This run uses the IHP SG13G2 PDK with a modified .lib file. The gates' delay, capacitance and power values were changed, so the results differ from those of the original IHP SG13G2. The other PDK files (.lef, .gds, wire RC) are unchanged.

$ cat src/rtl/fc_seq_pkg.sv
// Shared types and defaults for the FC-layer loop sequencer
// and the stall watchdog it instantiates.
package fc_seq_pkg;

   localparam int IDX_W = 8;

   localparam int DEF_MAX_IN     = 120;
   localparam int DEF_MAX_OUT    = 84;
   localparam int DEF_AW         = 16;
   localparam int DEF_MAC_LAT    = 3;
   localparam int DEF_WD_TIMEOUT = 1024;

   typedef logic [IDX_W-1:0] idx_t;

   typedef enum logic [2:0] {
      IDLE,
      RUN,
      DRAIN,
      EMIT,
      DONE
   } state_t;

endpackage

$ cat src/rtl/fc_loop_sequencer_if.sv
// Control, buffer-issue and result-stream bundle of the
// FC-layer loop sequencer.
interface fc_loop_sequencer_if
   import fc_seq_pkg::*;
#(
   parameter int AW = DEF_AW
);

   logic          start;
   idx_t          n_in;
   idx_t          n_out;
   logic          busy;
   logic          done;
   logic          rd_en;
   idx_t          x_addr;
   logic [AW-1:0] w_addr;
   logic          acc_clr;
   logic          acc_en;
   logic          out_valid;
   logic          out_ready;
   idx_t          out_idx;
   logic          block;

   modport master (
      input  start, n_in, n_out, out_ready,
      output busy, done, rd_en, x_addr, w_addr,
      output acc_clr, acc_en, out_valid, out_idx, block
   );

   modport slave (
      output start, n_in, n_out, out_ready,
      input  busy, done, rd_en, x_addr, w_addr,
      input  acc_clr, acc_en, out_valid, out_idx, block
   );

endinterface

$ cat src/rtl/fc_stall_watchdog.sv
// Saturating stall counter with a sticky block flag; shared by
// the layer sequencers' deadlock monitors.
module fc_stall_watchdog
   import fc_seq_pkg::*;
#(
   parameter int TIMEOUT = DEF_WD_TIMEOUT
) (
   input  logic clock,
   input  logic reset,
   input  logic stall,
   input  logic clear,
   output logic block
);

   localparam int CW = $clog2(TIMEOUT + 1);

   logic [CW-1:0] cnt;
   logic [CW-1:0] cnt_inc;

   assign cnt_inc = (cnt == CW'(TIMEOUT)) ? cnt : cnt + CW'(1);

   // Count consecutive stall cycles; any gap in stalling is a
   // handshake, so the count restarts while the flag persists.
   always_ff @(posedge clock or posedge reset) begin
      if (reset) begin
         cnt   <= '0;
         block <= 1'b0;
      end else if (clear) begin
         cnt   <= '0;
         block <= 1'b0;
      end else if (stall) begin
         cnt <= cnt_inc;
         if (cnt_inc == CW'(TIMEOUT))
            block <= 1'b1;
      end else begin
         cnt <= '0;
      end
   end

endmodule

$ cat src/rtl/fc_loop_sequencer.sv
// Output-neuron x input-element loop sequencer for the FC layer:
// issues buffer reads/MAC control and streams one result per neuron.
module fc_loop_sequencer
   import fc_seq_pkg::*;
#(
   parameter int MAX_IN     = DEF_MAX_IN,
   parameter int MAX_OUT    = DEF_MAX_OUT,
   parameter int AW         = DEF_AW,
   parameter int MAC_LAT    = DEF_MAC_LAT,
   parameter int WD_TIMEOUT = DEF_WD_TIMEOUT
) (
   input  logic                clock,
   input  logic                reset,
   fc_loop_sequencer_if.master bus
);

   localparam int DW = $clog2(MAC_LAT + 1);

   if (MAX_IN * MAX_OUT > 2 ** AW) begin : g_cfg_err
      $error("weight address space too small for MAX_IN*MAX_OUT");
   end

   if (MAC_LAT < 1) begin : g_lat_err
      $error("MAC_LAT must be at least 1");
   end

   state_t        state;
   state_t        state_nx;
   idx_t          n_in_q;
   idx_t          n_out_q;
   idx_t          i_q;
   idx_t          j_q;
   logic [AW-1:0] w_base;
   logic [DW-1:0] drain_cnt;
   logic          zero_len;
   logic          last_j;
   logic          last_i;
   logic          accept;
   logic          stall;

   assign zero_len = (bus.n_in == '0) || (bus.n_out == '0);
   assign last_j   = (j_q == n_in_q - idx_t'(1));
   assign last_i   = (i_q == n_out_q - idx_t'(1));
   assign accept   = (state == IDLE) && bus.start;
   assign stall    = (state == EMIT) && !bus.out_ready;

   // State register.
   always_ff @(posedge clock or posedge reset) begin
      if (reset)
         state <= IDLE;
      else
         state <= state_nx;
   end

   // Next-state decode for the loop nest.
   always_comb begin
      state_nx = state;
      unique case (state)
         IDLE:
            if (bus.start)
               state_nx = zero_len ? DONE : RUN;
         RUN:
            if (last_j)
               state_nx = DRAIN;
         DRAIN:
            if (drain_cnt == '0)
               state_nx = EMIT;
         EMIT:
            if (bus.out_ready)
               state_nx = last_i ? DONE : RUN;
         DONE:
            state_nx = IDLE;
         default:
            state_nx = IDLE;
      endcase
   end

   // Loop indices and running weight base; w_base steps by n_in
   // per neuron so no multiplier is needed for i*n_in.
   always_ff @(posedge clock or posedge reset) begin
      if (reset) begin
         n_in_q    <= '0;
         n_out_q   <= '0;
         i_q       <= '0;
         j_q       <= '0;
         w_base    <= '0;
         drain_cnt <= '0;
      end else begin
         case (state)
            IDLE:
               if (bus.start) begin
                  n_in_q  <= bus.n_in;
                  n_out_q <= bus.n_out;
                  i_q     <= '0;
                  j_q     <= '0;
                  w_base  <= '0;
               end
            RUN:
               if (last_j)
                  drain_cnt <= DW'(MAC_LAT - 1);
               else
                  j_q <= j_q + idx_t'(1);
            DRAIN:
               if (drain_cnt != '0)
                  drain_cnt <= drain_cnt - DW'(1);
            EMIT:
               if (bus.out_ready && !last_i) begin
                  i_q    <= i_q + idx_t'(1);
                  j_q    <= '0;
                  w_base <= w_base + AW'(n_in_q);
               end
            default: ;
         endcase
      end
   end

   assign bus.busy      = (state != IDLE);
   assign bus.done      = (state == DONE);
   assign bus.rd_en     = (state == RUN);
   assign bus.acc_en    = (state == RUN);
   assign bus.acc_clr   = (state == RUN) && (j_q == '0);
   assign bus.x_addr    = j_q;
   assign bus.w_addr    = w_base + AW'(j_q);
   assign bus.out_valid = (state == EMIT);
   assign bus.out_idx   = i_q;

   fc_stall_watchdog #(
      .TIMEOUT (WD_TIMEOUT)
   ) u_wd (
      .clock (clock),
      .reset (reset),
      .stall (stall),
      .clear (accept),
      .block (bus.block)
   );

endmodule

$ cat src/flat_wrapper.sv
// flat-port wrapper written by rule: the top's interface ports become plain ports
module fc_loop_sequencer_flat import fc_seq_pkg::*;
#(
   parameter int MAX_IN     = DEF_MAX_IN,
   parameter int MAX_OUT    = DEF_MAX_OUT,
   parameter int AW         = DEF_AW,
   parameter int MAC_LAT    = DEF_MAC_LAT,
   parameter int WD_TIMEOUT = DEF_WD_TIMEOUT
)
  (clock, reset, bus_start, bus_n_in, bus_n_out, bus_out_ready, bus_busy, bus_done, bus_rd_en, bus_x_addr, bus_w_addr, bus_acc_clr, bus_acc_en, bus_out_valid, bus_out_idx, bus_block);
  fc_loop_sequencer_if #(.AW(AW)) bus_i ();
  input  logic clock;
  input  logic reset;
  input wire logic [$bits(bus_i.start)-1:0] bus_start;
  input wire logic [$bits(bus_i.n_in)-1:0] bus_n_in;
  input wire logic [$bits(bus_i.n_out)-1:0] bus_n_out;
  input wire logic [$bits(bus_i.out_ready)-1:0] bus_out_ready;
  output wire logic [$bits(bus_i.busy)-1:0] bus_busy;
  output wire logic [$bits(bus_i.done)-1:0] bus_done;
  output wire logic [$bits(bus_i.rd_en)-1:0] bus_rd_en;
  output wire logic [$bits(bus_i.x_addr)-1:0] bus_x_addr;
  output wire logic [$bits(bus_i.w_addr)-1:0] bus_w_addr;
  output wire logic [$bits(bus_i.acc_clr)-1:0] bus_acc_clr;
  output wire logic [$bits(bus_i.acc_en)-1:0] bus_acc_en;
  output wire logic [$bits(bus_i.out_valid)-1:0] bus_out_valid;
  output wire logic [$bits(bus_i.out_idx)-1:0] bus_out_idx;
  output wire logic [$bits(bus_i.block)-1:0] bus_block;
  assign bus_i.start = bus_start;
  assign bus_i.n_in = bus_n_in;
  assign bus_i.n_out = bus_n_out;
  assign bus_i.out_ready = bus_out_ready;
  assign bus_busy = bus_i.busy;
  assign bus_done = bus_i.done;
  assign bus_rd_en = bus_i.rd_en;
  assign bus_x_addr = bus_i.x_addr;
  assign bus_w_addr = bus_i.w_addr;
  assign bus_acc_clr = bus_i.acc_clr;
  assign bus_acc_en = bus_i.acc_en;
  assign bus_out_valid = bus_i.out_valid;
  assign bus_out_idx = bus_i.out_idx;
  assign bus_block = bus_i.block;
  fc_loop_sequencer #(.MAX_IN(MAX_IN), .MAX_OUT(MAX_OUT), .AW(AW), .MAC_LAT(MAC_LAT), .WD_TIMEOUT(WD_TIMEOUT)) u_core (.clock(clock), .reset(reset), .bus(bus_i));
endmodule
$ cat config.mk
export PLATFORM = ihp-sg13g2
export DESIGN_NAME = fc_loop_sequencer_flat
export DESIGN_NICKNAME = d
export VERILOG_FILES = /design/src/rtl/fc_seq_pkg.sv /design/src/rtl/fc_loop_sequencer_if.sv /design/src/rtl/fc_stall_watchdog.sv /design/src/rtl/fc_loop_sequencer.sv /design/src/flat_wrapper.sv
export SDC_FILE = /design/constraint.sdc
export NUM_CORES = 1
export LEC_CHECK = 0
export BUFFER_PORTS_ARGS = -buffer_cell sg13g2_buf_2
export CORE_MARGIN = 30
export CORE_UTILIZATION = 40
export DETAILED_ROUTE_END_ITERATION = 10
export LIB_FILES = /design/modified/sg13g2_stdcell_typ_1p20V_25C.lib
export PLACE_DENSITY = 0.55
export SETUP_SLACK_MARGIN = 0.05
export SLEW_MARGIN = 0
export SYNTH_ARGS = -nofsm -noshare
export SYNTH_HDL_FRONTEND = slang
export SYNTH_SLANG_ARGS = --single-unit
$ cat constraint.sdc
create_clock -name clock -period 3.3 [get_ports clock]
set_input_delay 0 -clock clock [delete_from_list [all_inputs] [get_ports clock]]
set_output_delay 0 -clock clock [all_outputs]
set_load 0.05 [all_outputs]
$ cat ihp-sg13g2_excerpts/config.mk
# Excerpt of ihp-sg13g2/config.mk
# The design's config.mk overrides what is set with ?=.
export DONT_USE_CELLS += \
sg13g2_lgcp_1 \
sg13g2_sighold \
sg13g2_slgcp_1 \
sg13g2_dfrbp_2
export CORE_MARGIN ?= 17.5
export PLACE_DENSITY ?= 0.65
export MIN_ROUTING_LAYER    ?= Metal2
export MAX_ROUTING_LAYER    ?= Metal5
$ cat ihp-sg13g2_excerpts/tech.lef
# Excerpt of ihp-sg13g2/lef/sg13g2_tech.lef
LAYER Metal2
  TYPE ROUTING ;
  DIRECTION VERTICAL ;
  PITCH 0.48 ;
  WIDTH 0.20 ;
END Metal2
LAYER Metal3
  TYPE ROUTING ;
  DIRECTION HORIZONTAL ;
  PITCH 0.42 ;
  WIDTH 0.20 ;
END Metal3
LAYER Metal4
  TYPE ROUTING ;
  DIRECTION VERTICAL ;
  PITCH 0.48 ;
  WIDTH 0.20 ;
END Metal4
LAYER Metal5
  TYPE ROUTING ;
  DIRECTION HORIZONTAL ;
  PITCH 0.42 ;
  WIDTH 0.20 ;
END Metal5
# Excerpt of ihp-sg13g2/lef/sg13g2_stdcell.lef
SITE CoreSite
  CLASS CORE ;
  SIZE 0.48 BY 3.78 ;
END CoreSite
$ cat ihp-sg13g2_excerpts/setRC.tcl
# Excerpt of ihp-sg13g2/setRC.tcl
# kohm/um and pF/um, for estimates until the routed wires are extracted.
set_layer_rc -layer Metal2 -resistance 2.53519E-03 -capacitance 1.69121E-04
set_layer_rc -layer Metal3 -resistance 1.54329E-03 -capacitance 1.82832E-04
set_layer_rc -layer Metal4 -resistance 6.31424E-04 -capacitance 1.66454E-04
set_layer_rc -layer Metal5 -resistance 6.84051E-04 -capacitance 8.57431E-05
set_wire_rc -signal -resistance 2.07259E-03 -capacitance 1.73072E-04
set_wire_rc -clock -resistance 2.48603E-03 -capacitance 1.44812E-04
$ cat ihp-sg13g2_excerpts/modified/cells.lib
/* modified .lib (not the original values) */
/* Excerpt of the modified library that the flow read. It holds, for a selection of cell families,
   the type with the most instances after synthesis. Some cells of the worst setup path after layout
   are included. Some of that path's arcs have their delay table, with only the index points near
   the path's slews and loads. Of an arc's conditions, only those that set its delay on the path are
   kept. The other tables are samples, cut to their first index points. Everything else is left out.
   */
/* /design/modified/sg13g2_stdcell_typ_1p20V_25C.lib (modified) */
library (sg13g2_stdcell_typ_1p20V_25C) {
  delay_model : table_lookup;
  capacitive_load_unit (1,pf);
  leakage_power_unit : "1pW";
  time_unit : "1ns";
  voltage_unit : "1V";
  nom_voltage : 1.2;
  power_lut_template (POWER_7x7ds1) {
    variable_1 : input_transition_time;
    variable_2 : total_output_net_capacitance;
  }
  lu_table_template (TIMING_DELAY_7x7ds1) {
    variable_1 : input_net_transition;
    variable_2 : total_output_net_capacitance;
  }
  power_lut_template (passive_POWER_7x1ds1) {
    variable_1 : input_transition_time;
  }
  cell (sg13g2_a21oi_1) {
    area : 9.072;
    cell_leakage_power : 163.702;
    pin (Y) {
      direction : "output";
      function : "!((A1*A2)+B1)";
    }
    pin (A1) {
      direction : "input";
      capacitance : 0.00280295;
      rise_capacitance : 0.00277691;
      fall_capacitance : 0.00282899;
    }
    pin (A2) {
      direction : "input";
      capacitance : 0.00283603;
      rise_capacitance : 0.00287911;
      fall_capacitance : 0.00279294;
    }
    pin (B1) {
      direction : "input";
      capacitance : 0.00267681;
      rise_capacitance : 0.00274238;
      fall_capacitance : 0.00261124;
    }
  }
  cell (sg13g2_a221oi_1) {
    area : 14.5152;
    pin (Y) {
      direction : "output";
      function : "!((A1*A2)+(B1*B2)+C1)";
      timing () {
        related_pin : "C1";
        timing_sense : negative_unate;
        timing_type : combinational;
        when : "(A1 * !A2 * !B1 * !B2)";
        cell_fall (TIMING_DELAY_7x7ds1) {
          index_1 ("0.0966, 0.174, 0.3294");
          index_2 ("0.001, 0.0234");
          values ( \
            "0.0592806, 0.145357", \
            "0.0753437, 0.186763", \
            "0.0963208, 0.249223" \
          );
        }
      }
    }
    pin (A1) {
      direction : "input";
      capacitance : 0.00275889;
      rise_capacitance : 0.00273536;
      fall_capacitance : 0.00278242;
    }
    pin (A2) {
      direction : "input";
      capacitance : 0.0027923;
      rise_capacitance : 0.00283721;
      fall_capacitance : 0.0027474;
    }
    pin (B1) {
      direction : "input";
      capacitance : 0.00271981;
      rise_capacitance : 0.00271208;
      fall_capacitance : 0.00272755;
    }
    pin (B2) {
      direction : "input";
      capacitance : 0.00280915;
      rise_capacitance : 0.00286928;
      fall_capacitance : 0.00274902;
    }
    pin (C1) {
      direction : "input";
      capacitance : 0.00265599;
      rise_capacitance : 0.00272803;
      fall_capacitance : 0.00258394;
    }
  }
  cell (sg13g2_and2_1) {
    area : 9.072;
    cell_leakage_power : 220.176;
    pin (X) {
      direction : "output";
      function : "(A*B)";
      timing () {
        related_pin : "A";
        timing_sense : positive_unate;
        timing_type : combinational;
        cell_rise (TIMING_DELAY_7x7ds1) {
          index_1 ("0.0186, 0.0966, 0.174");
          index_2 ("0.001, 0.0234, 0.039");
          values ( \
            "0.0967943, 0.19722, 0.261026", \
            "0.143791, 0.245638, 0.309333", \
            "0.174632, 0.277685, 0.34171" \
          );
        }
      }
    }
    pin (A) {
      direction : "input";
      capacitance : 0.00221203;
      rise_capacitance : 0.0022136;
      fall_capacitance : 0.00221044;
    }
    pin (B) {
      direction : "input";
      capacitance : 0.00220642;
      rise_capacitance : 0.00225286;
      fall_capacitance : 0.00215998;
    }
  }
  cell (sg13g2_buf_1) {
    area : 7.2576;
    cell_leakage_power : 132.38;
    pin (X) {
      direction : "output";
      function : "A";
    }
    pin (A) {
      direction : "input";
      capacitance : 0.0028066;
      rise_capacitance : 0.00284299;
      fall_capacitance : 0.00277022;
    }
  }
  cell (sg13g2_buf_8) {
    area : 23.5872;
    pin (X) {
      direction : "output";
      function : "A";
      timing () {
        related_pin : "A";
        timing_sense : positive_unate;
        timing_type : combinational;
        cell_fall (TIMING_DELAY_7x7ds1) {
          index_1 ("0.0966, 0.174, 0.3294");
          index_2 ("0.001, 0.1872");
          values ( \
            "0.173343, 0.288825", \
            "0.216141, 0.335367", \
            "0.277966, 0.405649" \
          );
        }
      }
    }
    pin (A) {
      direction : "input";
      capacitance : 0.0106216;
      rise_capacitance : 0.010799;
      fall_capacitance : 0.0104442;
    }
  }
  cell (sg13g2_dfrbpq_1) {
    area : 48.9888;
    cell_leakage_power : 745.353;
    pin (Q) {
      direction : "output";
      function : "IQ";
    }
    pin (CLK) {
      direction : "input";
      capacitance : 0.0026312;
      rise_capacitance : 0.00282088;
      fall_capacitance : 0.00240989;
      internal_power () {
        rise_power (passive_POWER_7x1ds1) {
          index_1 ("0.0186, 0.0966");
          values ( \
            "0.0117096, 0.0113001" \
          );
        }
      }
    }
    pin (D) {
      direction : "input";
      capacitance : 0.00134864;
      rise_capacitance : 0.00133905;
      fall_capacitance : 0.00135823;
    }
    pin (RESET_B) {
      direction : "input";
      capacitance : 0.00483233;
      rise_capacitance : 0.00484176;
      fall_capacitance : 0.00482446;
    }
    ff (IQ,IQN) {
      clear : "RESET_B'";
      clocked_on : "CLK";
      next_state : "D";
    }
  }
  cell (sg13g2_dfrbpq_2) {
    area : 50.8032;
    pin (Q) {
      direction : "output";
      function : "IQ";
      timing () {
        related_pin : "CLK";
        timing_sense : non_unate;
        timing_type : rising_edge;
        cell_fall (TIMING_DELAY_7x7ds1) {
          index_1 ("0.0186, 0.0966, 0.174");
          index_2 ("0.001, 0.0468");
          values ( \
            "0.285221, 0.391879", \
            "0.349478, 0.456013", \
            "0.392766, 0.499293" \
          );
        }
      }
    }
    pin (CLK) {
      direction : "input";
      capacitance : 0.00264011;
      rise_capacitance : 0.00283012;
      fall_capacitance : 0.00241842;
    }
    pin (D) {
      direction : "input";
      capacitance : 0.00135212;
      rise_capacitance : 0.00134266;
      fall_capacitance : 0.00136158;
    }
    pin (RESET_B) {
      direction : "input";
      capacitance : 0.00487418;
      rise_capacitance : 0.00488403;
      fall_capacitance : 0.00486599;
    }
    ff (IQ,IQN) {
      clear : "RESET_B'";
      clocked_on : "CLK";
      next_state : "D";
    }
  }
  cell (sg13g2_inv_1) {
    area : 5.4432;
    cell_leakage_power : 74.9738;
    pin (Y) {
      direction : "output";
      function : "!(A)";
      timing () {
        related_pin : "A";
        timing_sense : negative_unate;
        timing_type : combinational;
        cell_rise (TIMING_DELAY_7x7ds1) {
          index_1 ("0.0186, 0.0966, 0.174");
          index_2 ("0.001, 0.0234");
          values ( \
            "0.0255002, 0.105272", \
            "0.0493934, 0.15795", \
            "0.0613295, 0.199677" \
          );
        }
      }
    }
    pin (A) {
      direction : "input";
      capacitance : 0.00329757;
      rise_capacitance : 0.00335708;
      fall_capacitance : 0.00323807;
    }
  }
  cell (sg13g2_mux2_1) {
    area : 18.144;
    cell_leakage_power : 226.632;
    pin (X) {
      direction : "output";
      function : "(!S*A0)+(S*A1)";
      timing () {
        related_pin : "A0";
        timing_sense : positive_unate;
        timing_type : combinational;
        cell_rise (TIMING_DELAY_7x7ds1) {
          index_1 ("0.0186, 0.0966");
          index_2 ("0.001, 0.0234");
          values ( \
            "0.12131, 0.229746", \
            "0.17584, 0.284787" \
          );
        }
      }
    }
    pin (A0) {
      direction : "input";
      capacitance : 0.00297519;
      rise_capacitance : 0.00302062;
      fall_capacitance : 0.00292975;
    }
    pin (A1) {
      direction : "input";
      capacitance : 0.00308653;
      rise_capacitance : 0.00313178;
      fall_capacitance : 0.00304128;
    }
    pin (S) {
      direction : "input";
      capacitance : 0.00540383;
      rise_capacitance : 0.00545335;
      fall_capacitance : 0.00535431;
    }
  }
  cell (sg13g2_nand2_1) {
    area : 7.2576;
    cell_leakage_power : 129.181;
    pin (Y) {
      direction : "output";
      function : "!(A*B)";
      internal_power () {
        related_pin : "B";
        rise_power (POWER_7x7ds1) {
          index_1 ("0.0186, 0.0966");
          index_2 ("0.001, 0.0234");
          values ( \
            "0.00235932, 0.00253777", \
            "0.00217481, 0.00237313" \
          );
        }
      }
    }
    pin (A) {
      direction : "input";
      capacitance : 0.00245304;
      rise_capacitance : 0.00248849;
      fall_capacitance : 0.00241759;
    }
    pin (B) {
      direction : "input";
      capacitance : 0.0025314;
      rise_capacitance : 0.00263163;
      fall_capacitance : 0.00243117;
    }
  }
  cell (sg13g2_nand2b_2) {
    area : 14.5152;
    pin (Y) {
      direction : "output";
      function : "!(!A_N*B)";
      timing () {
        related_pin : "A_N";
        timing_sense : positive_unate;
        timing_type : combinational;
        cell_fall (TIMING_DELAY_7x7ds1) {
          index_1 ("0.0966, 0.174");
          index_2 ("0.001, 0.0468");
          values ( \
            "0.128506, 0.237963", \
            "0.155966, 0.266769" \
          );
        }
      }
    }
    pin (A_N) {
      direction : "input";
      capacitance : 0.00186973;
      rise_capacitance : 0.00189728;
      fall_capacitance : 0.00184219;
    }
    pin (B) {
      direction : "input";
      capacitance : 0.00477331;
      rise_capacitance : 0.00485212;
      fall_capacitance : 0.0046945;
    }
  }
  cell (sg13g2_nor2_1) {
    area : 7.2576;
    cell_leakage_power : 116.922;
    pin (Y) {
      direction : "output";
      function : "!(A+B)";
    }
    pin (A) {
      direction : "input";
      capacitance : 0.00279743;
      rise_capacitance : 0.00277121;
      fall_capacitance : 0.00282365;
    }
    pin (B) {
      direction : "input";
      capacitance : 0.00268554;
      rise_capacitance : 0.00275335;
      fall_capacitance : 0.00261771;
    }
  }
  cell (sg13g2_nor2_2) {
    area : 10.8864;
    pin (Y) {
      direction : "output";
      function : "!(A+B)";
      timing () {
        related_pin : "B";
        timing_sense : negative_unate;
        timing_type : combinational;
        cell_rise (TIMING_DELAY_7x7ds1) {
          index_1 ("0.0186, 0.0966");
          index_2 ("0.001, 0.0234");
          values ( \
            "0.055599, 0.177778", \
            "0.092337, 0.238503" \
          );
        }
      }
    }
    pin (A) {
      direction : "input";
      capacitance : 0.00533905;
      rise_capacitance : 0.00529699;
      fall_capacitance : 0.00538112;
    }
    pin (B) {
      direction : "input";
      capacitance : 0.00515597;
      rise_capacitance : 0.00529103;
      fall_capacitance : 0.00502091;
    }
  }
  cell (sg13g2_o21ai_1) {
    area : 9.072;
    cell_leakage_power : 179.829;
    pin (Y) {
      direction : "output";
      function : "!((A1+A2)*B1)";
      timing () {
        related_pin : "A2";
        timing_sense : negative_unate;
        timing_type : combinational;
        cell_rise (TIMING_DELAY_7x7ds1) {
          index_1 ("0.0186, 0.0966, 0.174");
          index_2 ("0.001, 0.0234");
          values ( \
            "0.0812925, 0.300746", \
            "0.122177, 0.350269", \
            "0.150873, 0.398645" \
          );
        }
      }
    }
    pin (A1) {
      direction : "input";
      capacitance : 0.00343898;
      rise_capacitance : 0.00353346;
      fall_capacitance : 0.0033445;
    }
    pin (A2) {
      direction : "input";
      capacitance : 0.00340741;
      rise_capacitance : 0.00359809;
      fall_capacitance : 0.00321673;
    }
    pin (B1) {
      direction : "input";
      capacitance : 0.00327382;
      rise_capacitance : 0.00336561;
      fall_capacitance : 0.00318203;
    }
  }
  cell (sg13g2_or2_1) {
    area : 9.072;
    cell_leakage_power : 159.704;
    pin (X) {
      direction : "output";
      function : "(A+B)";
      timing () {
        related_pin : "A";
        timing_sense : positive_unate;
        timing_type : combinational;
        cell_rise (TIMING_DELAY_7x7ds1) {
          index_1 ("0.0186, 0.0966");
          index_2 ("0.001, 0.0234, 0.039");
          values ( \
            "0.0856774, 0.185958, 0.251976", \
            "0.142166, 0.243243, 0.309341" \
          );
        }
      }
    }
    pin (A) {
      direction : "input";
      capacitance : 0.0029625;
      rise_capacitance : 0.00295116;
      fall_capacitance : 0.00297383;
    }
    pin (B) {
      direction : "input";
      capacitance : 0.00275654;
      rise_capacitance : 0.00281875;
      fall_capacitance : 0.00269432;
    }
  }
  cell (sg13g2_xnor2_1) {
    area : 14.5152;
    cell_leakage_power : 331.104;
    pin (Y) {
      direction : "output";
      function : "!(A^B)";
      timing () {
        related_pin : "A";
        timing_sense : non_unate;
        timing_type : combinational;
        cell_rise (TIMING_DELAY_7x7ds1) {
          index_1 ("0.174, 0.3294");
          index_2 ("0.001, 0.0234");
          values ( \
            "0.117866, 0.293177", \
            "0.145037, 0.351659" \
          );
        }
      }
      internal_power () {
        related_pin : "B";
        rise_power (POWER_7x7ds1) {
          index_1 ("0.0186, 0.0966, 0.174");
          index_2 ("0.001, 0.0234, 0.039");
          values ( \
            "0.00676146, 0.00673336, 0.00657996", \
            "0.00647485, 0.00660885, 0.00657629", \
            "0.00647959, 0.0066207, 0.00657396" \
          );
        }
      }
    }
    pin (A) {
      direction : "input";
      capacitance : 0.00680237;
      rise_capacitance : 0.00684253;
      fall_capacitance : 0.00676221;
    }
    pin (B) {
      direction : "input";
      capacitance : 0.00615686;
      rise_capacitance : 0.00618263;
      fall_capacitance : 0.00613108;
    }
  }
}
Results with the modified .lib:
Cells and area after synthesis, for the excerpt's cell types
Instances and area
  dfrbpq_1: number 65, area 3184.3 um^2
  nand2_1: number 54, area 391.9 um^2
  nor2_1: number 51, area 370.1 um^2
  o21ai_1: number 43, area 390.1 um^2
  xnor2_1: number 38, area 551.6 um^2
  inv_1: number 30, area 163.3 um^2
  a21oi_1: number 26, area 235.9 um^2
  mux2_1: number 21, area 381.0 um^2
  buf_1: number 17, area 123.4 um^2
  and2_1: number 16, area 145.2 um^2
  or2_1: number 6, area 54.4 um^2
  a221oi_1: number 5, area 72.6 um^2
  buf_8: number 2, area 47.2 um^2
  other types (21): number 152, area 1779.7 um^2
  all cells: number 526, area 7890.6 um^2

Worst setup path after layout, arc by arc
Extracted parasitics: loads include the wires, and delays are computed at the effective capacitance, not at the whole load.
Start of the path
  kind: register -> output
  clock arrival at the launching flip-flop: 0.6058 ns
Arcs
  dfrbpq_2: pins CLK to Q, transitions rise to fall, input wire delay 0.0000 ns, slew at the input 0.0612 ns, load 0.0286 pF, arc delay 0.3842 ns, arrival at the output 0.9900 ns
  buf_2: pins A to X, transitions fall to fall, input wire delay 0.0004 ns, slew at the input 0.0962 ns, load 0.0189 pF, arc delay 0.2105 ns, arrival at the output 1.2009 ns
  nand3_1: pins A to Y, transitions fall to rise, input wire delay 0.0001 ns, slew at the input 0.0734 ns, load 0.0049 pF, arc delay 0.0584 ns, arrival at the output 1.2593 ns
  nand3_1: pins C to Y, transitions rise to fall, input wire delay 0.0000 ns, slew at the input 0.0545 ns, load 0.0075 pF, arc delay 0.1142 ns, arrival at the output 1.3736 ns
  nor3_2: pins C to Y, transitions fall to rise, input wire delay 0.0001 ns, slew at the input 0.0892 ns, load 0.0192 pF, arc delay 0.2717 ns, arrival at the output 1.6454 ns
  a221oi_1: pins C1 to Y, transitions rise to fall, input wire delay 0.0004 ns, slew at the input 0.2791 ns, load 0.0040 pF, arc delay 0.1080 ns, arrival at the output 1.7538 ns
  nand2b_2: pins A_N to Y, transitions fall to fall, input wire delay 0.0000 ns, slew at the input 0.1107 ns, load 0.0179 pF, arc delay 0.1739 ns, arrival at the output 1.9278 ns
  nor2_2: pins B to Y, transitions fall to rise, input wire delay 0.0002 ns, slew at the input 0.0799 ns, load 0.0100 pF, arc delay 0.1408 ns, arrival at the output 2.0688 ns
  nor3_2: pins B to Y, transitions rise to fall, input wire delay 0.0001 ns, slew at the input 0.1402 ns, load 0.0110 pF, arc delay 0.1432 ns, arrival at the output 2.2121 ns
  buf_8: pins A to X, transitions fall to fall, input wire delay 0.0001 ns, slew at the input 0.1092 ns, load 0.0438 pF, arc delay 0.2065 ns, arrival at the output 2.4187 ns
  o21ai_1: pins A2 to Y, transitions fall to rise, input wire delay 0.0015 ns, slew at the input 0.0582 ns, load 0.0092 pF, arc delay 0.1843 ns, arrival at the output 2.6045 ns
  xnor2_1: pins A to Y, transitions rise to rise, input wire delay 0.0001 ns, slew at the input 0.1912 ns, load 0.0122 pF, arc delay 0.2098 ns, arrival at the output 2.8145 ns
  buf_8: pins A to X, transitions rise to rise, input wire delay 0.0001 ns, slew at the input 0.1707 ns, load 0.0540 pF, arc delay 0.2397 ns, arrival at the output 3.0543 ns
At the end point
  arrival time: 3.0554 ns
  data required time: 3.3000 ns
  setup slack: 0.2446 ns

Results with the modified .lib:
==> reports/results.ini <==
[status]
outcome = finished with violations
violations = max-fanout violations

[sta]
setup-tns-final_ns = 0
rsz0062_at_grt = yes
maximum_clock_skew_at_final_layout_ns = 0.00625
max_slew.worst_pin.slew_ns = 0.557
post-route-worst-setup-slack_ns = 0.245
slew_headroom_pct = 77.8
fmax_ghz = 0.327
fin_crit_sh_pct = 92.6
finalSetupViolations = 0
hold_viol_final = 0
min_period_ns = 3.06
count_of_pins_over_their_slew_limit = 0
drv_fanout = 1
fin_hold_ws_ns = 0.343

[cts]
clk_latency_ns = 0.61
clock_tree.root_cell = buf_8
cts.reportedPaths.clkPinSlew_ns = 0.06
tritoncts = built
clock_path_buffers = 2
htreeDepth = 4
cts_made_buffers = 17
cts.sink_count = 65

[floorplan]
num_rows = 37
nWellTaps = 0
start_util_pct = 40.3
die_outline_area_mm2 = 0.0402
pin_count = 59
fp.dieH_um = 200
fp.dieW_um = 200
core_area_mm2 = 0.0196

[global_routing]
pin_count_of_the_biggest_net_entering_global_routing = 17
grt_pass1_wl_mm = 26.1
grt_overflow = 0
globalRouteTotalUtil_pct = 5.63
number_of_antenna_violations_at_the_first_check_in_global_routing = 0
grt_pass1_vias = 3996

[place]
buffer_ports.inserted = 58
globalplace.congestion = 0.497
pre_cts_slack_ns = 0.408
dp_hpwl_mm = 12.6

[synthesis]
postSynthAreaPerCell_um2 = 15.0
postSynthRegisterBits = 65
synth_nets = 546
ys_warn_count = 1
post_synth_inst_count = 526
synthDistinctLibCells = 34
synth_seq_area_share_pct = 40.4
netlist_area_mm2 = 0.00789

[pwr]
intPower_w = 0.00323
power.leakage_nw = 1190
vdd_drop_max_v = 0.00786
cellPowerDensity_mw_per_mm2 = 460
switchingPower_w = 0.00123
netSwitchingFraction_pct = 27.6
clkPwrFrac_pct = 35.8
pwr-share-seq_pct = 35.1
p_comb_share_pct = 29.1
fin_total_pwr_w = 0.00447

[setup_path]
critPathArrivalTime_ns = 3.06
cell_by_cell_listing_of_the_critical_path = buf_2 > nand3_1 > nand3_1 > nor3_2 > a221oi_1 > nand2b_2 > nor2_2 > nor3_2 > buf_8 > o21ai_1 > xnor2_1 > buf_8
slowest_stage = dfrbpq_2
crit_path_max_incr_delay_ns = 0.38
critical_path_endpoint_category = primary output
worstPathMaxFanout = 8
critical_path_class = reg -> out
cp-start-kind = flop
worst_ep_required_time_ns = 3.30

[layout]
fin_util_pct = 49.5
final_layout_size_suffix_gt1_share_pct = 15.4
num_antenna_cells = 0
syn2layout_area_growth_pct = 23.0
finish.net_count = 655

[drt]
drtIter0Drc = 157
routed-via-count = 3826
post_route_drc_violation_count = 0
avgRoutedWirePerCell_um = 25.1
detail-route-antenna-nets = 0
drt_first_pass_iters = 4
vias_per_cell = 5.90
wirelength_mm = 16.3

[worst_hold_path]
worstHoldPathType = in -> reg

[run]
cap_violations = 0

-- metrics by stage --
step                instance area [µm²]  cells
global route                       9700    648
global placement                   8330    588
detailed placement                 8330    588
finish                             9700    648
CTS                                9630    640
floorplan                          7890    526
-- layout make-up --
| type | count | area, µm² |
|---|---|---|
| clock buffer | 32 | 858 |
| multi-input combinational | 397 | 4190 |
| timing repair buffer | 124 | 1290 |
| sequential | 65 | 3200 |
| fill | 1148 | 9900 |
| inverter | 30 | 165 |
-- state kept, by name (all words and copies together), names as in the netlist --
| register | count |
|---|---|
| u_core.bus.out_idx | 8 |
| u_core.bus.x_addr | 8 |
| u_core.drain_cnt | 2 |
| u_core.n_in_q | 8 |
| u_core.n_out_q | 8 |
| u_core.state | 3 |
| u_core.u_wd.block | 1 |
| u_core.u_wd.cnt | 11 |
| u_core.w_base | 16 |
-- layer usage --
layer   up-vias  wire, µm  GRT usage (%)
Metal5        -         0              0
Metal4        0       284              0
Metal3       50      7280           9.18
Metal2     1709      8720           13.8
Metal1     2067         -              -
-- power by group through the flow --
stage	clock network, W	logic (W)	registers (W)
after detailed placement	0	0.00125	0.00159
after global placement	0	0.00124	0.00159
final	0.00160	0.00130	0.00157
after floorplan	0	0.00105	0.00155
after CTS	0.00162	0.00128	0.00157
after global routing	0.00167	0.00142	0.00159
-- cells by family after synthesis --
| kind of cell | Yosys count | share of synthesized area, % |
|---|---|---|
| AND/OR/NAND/NOR | 223 | 25.3 |
| AO/OA/AOI/OAI | 95 | 12.2 |
| buffers and inverters | 64 | 6.69 |
| flip-flops | 65 | 40.4 |
| XOR/XNOR | 58 | 10.7 |
| multiplexers | 21 | 4.83 |
-- synth_stat cells --
master | n | area share [%]
a22oi_1 | 7 | 0.96
nor4_2 | 3 | 0.83
nand3_1 | 18 | 2.1
o21ai_1 | 43 | 4.9
nand4_1 | 12 | 1.7
nand2_1 | 54 | 5.0
nor2b_1 | 14 | 1.6
a21oi_1 | 26 | 3.0
or4_1 | 1 | 0.18
and3_2 | 1 | 0.16
a221oi_1 | 5 | 0.92
nor3_2 | 2 | 0.41
buf_1 | 17 | 1.6
nor2_1 | 51 | 4.7
xnor2_1 | 38 | 7.0
buf_8 | 2 | 0.60
nand3b_1 | 3 | 0.48
a21oi_2 | 4 | 0.74
buf_2 | 10 | 1.1
nor3_1 | 14 | 1.6
and2_1 | 16 | 1.8
buf_4 | 4 | 0.74
and4_1 | 3 | 0.55
nor4_1 | 11 | 1.5
or3_1 | 4 | 0.64
and3_1 | 5 | 0.80
mux2_1 | 21 | 4.8
inv_1 | 30 | 2.1
or2_1 | 6 | 0.69
buf_16 | 1 | 0.57
a21o_1 | 10 | 1.6
xor2_1 | 20 | 3.7
dfrbpq_1 | 65 | 40
nand2b_1 | 5 | 0.57
-- cells in the final DEF, fill, tap and decap left out, drive strengths merged, types with 4 or more instances in the layout --
| cell | n |
|---|---|
| inv | 30 |
| a22oi | 7 |
| mux2 | 21 |
| nor4 | 14 |
| nand4 | 12 |
| nor2b | 14 |
| xor2 | 20 |
| xnor2 | 38 |
| a21o | 10 |
| and3 | 6 |
| or2 | 6 |
| a221oi | 5 |
| buf | 137 |
| dfrbpq | 65 |
| nand2b | 5 |
| nand3 | 18 |
| nor2 | 51 |
| dlygate4sd3 | 19 |
| and2 | 16 |
| nand2 | 54 |
| o21ai | 43 |
| a21oi | 30 |
| or3 | 4 |
| nor3 | 16 |
-- what timing repair did --
item / 4_1_cts / 5_1_grt
endpoints found under the setup margin: 8 / 8
setup buffers: 1 / 8
pin swaps: 2 / 4
hold buffers: 19 / 0
gates resized for setup: 19 / 8
hold endpoints to repair: 27 / 0
-- worst paths after layout --
path	from	end	slack [ns]	cells past startpoint
min in group asynchronous	reset	u_core.state[0]	0.65	3
max in group asynchronous	reset	u_core.w_base[4]	1.55	5
max	u_core.w_base[2]	bus_w_addr[9]	0.24	12
min	bus_n_in[7]	u_core.n_in_q[7]	0.34	4
min reg2reg	u_core.u_wd.block	u_core.u_wd.block	0.51	2
max reg2reg	u_core.n_in_q[2]	u_core.w_base[11]	0.41	11
-- critical path, delay by kind of cell (launching register included) --
family / cells / cell delay, ns
flops: 1 / 0.38
simple gates: 6 / 0.89
xor+xnor: 1 / 0.21
compound gates: 2 / 0.29
buf+inv: 3 / 0.66
(Power assumes the default switching activity.)
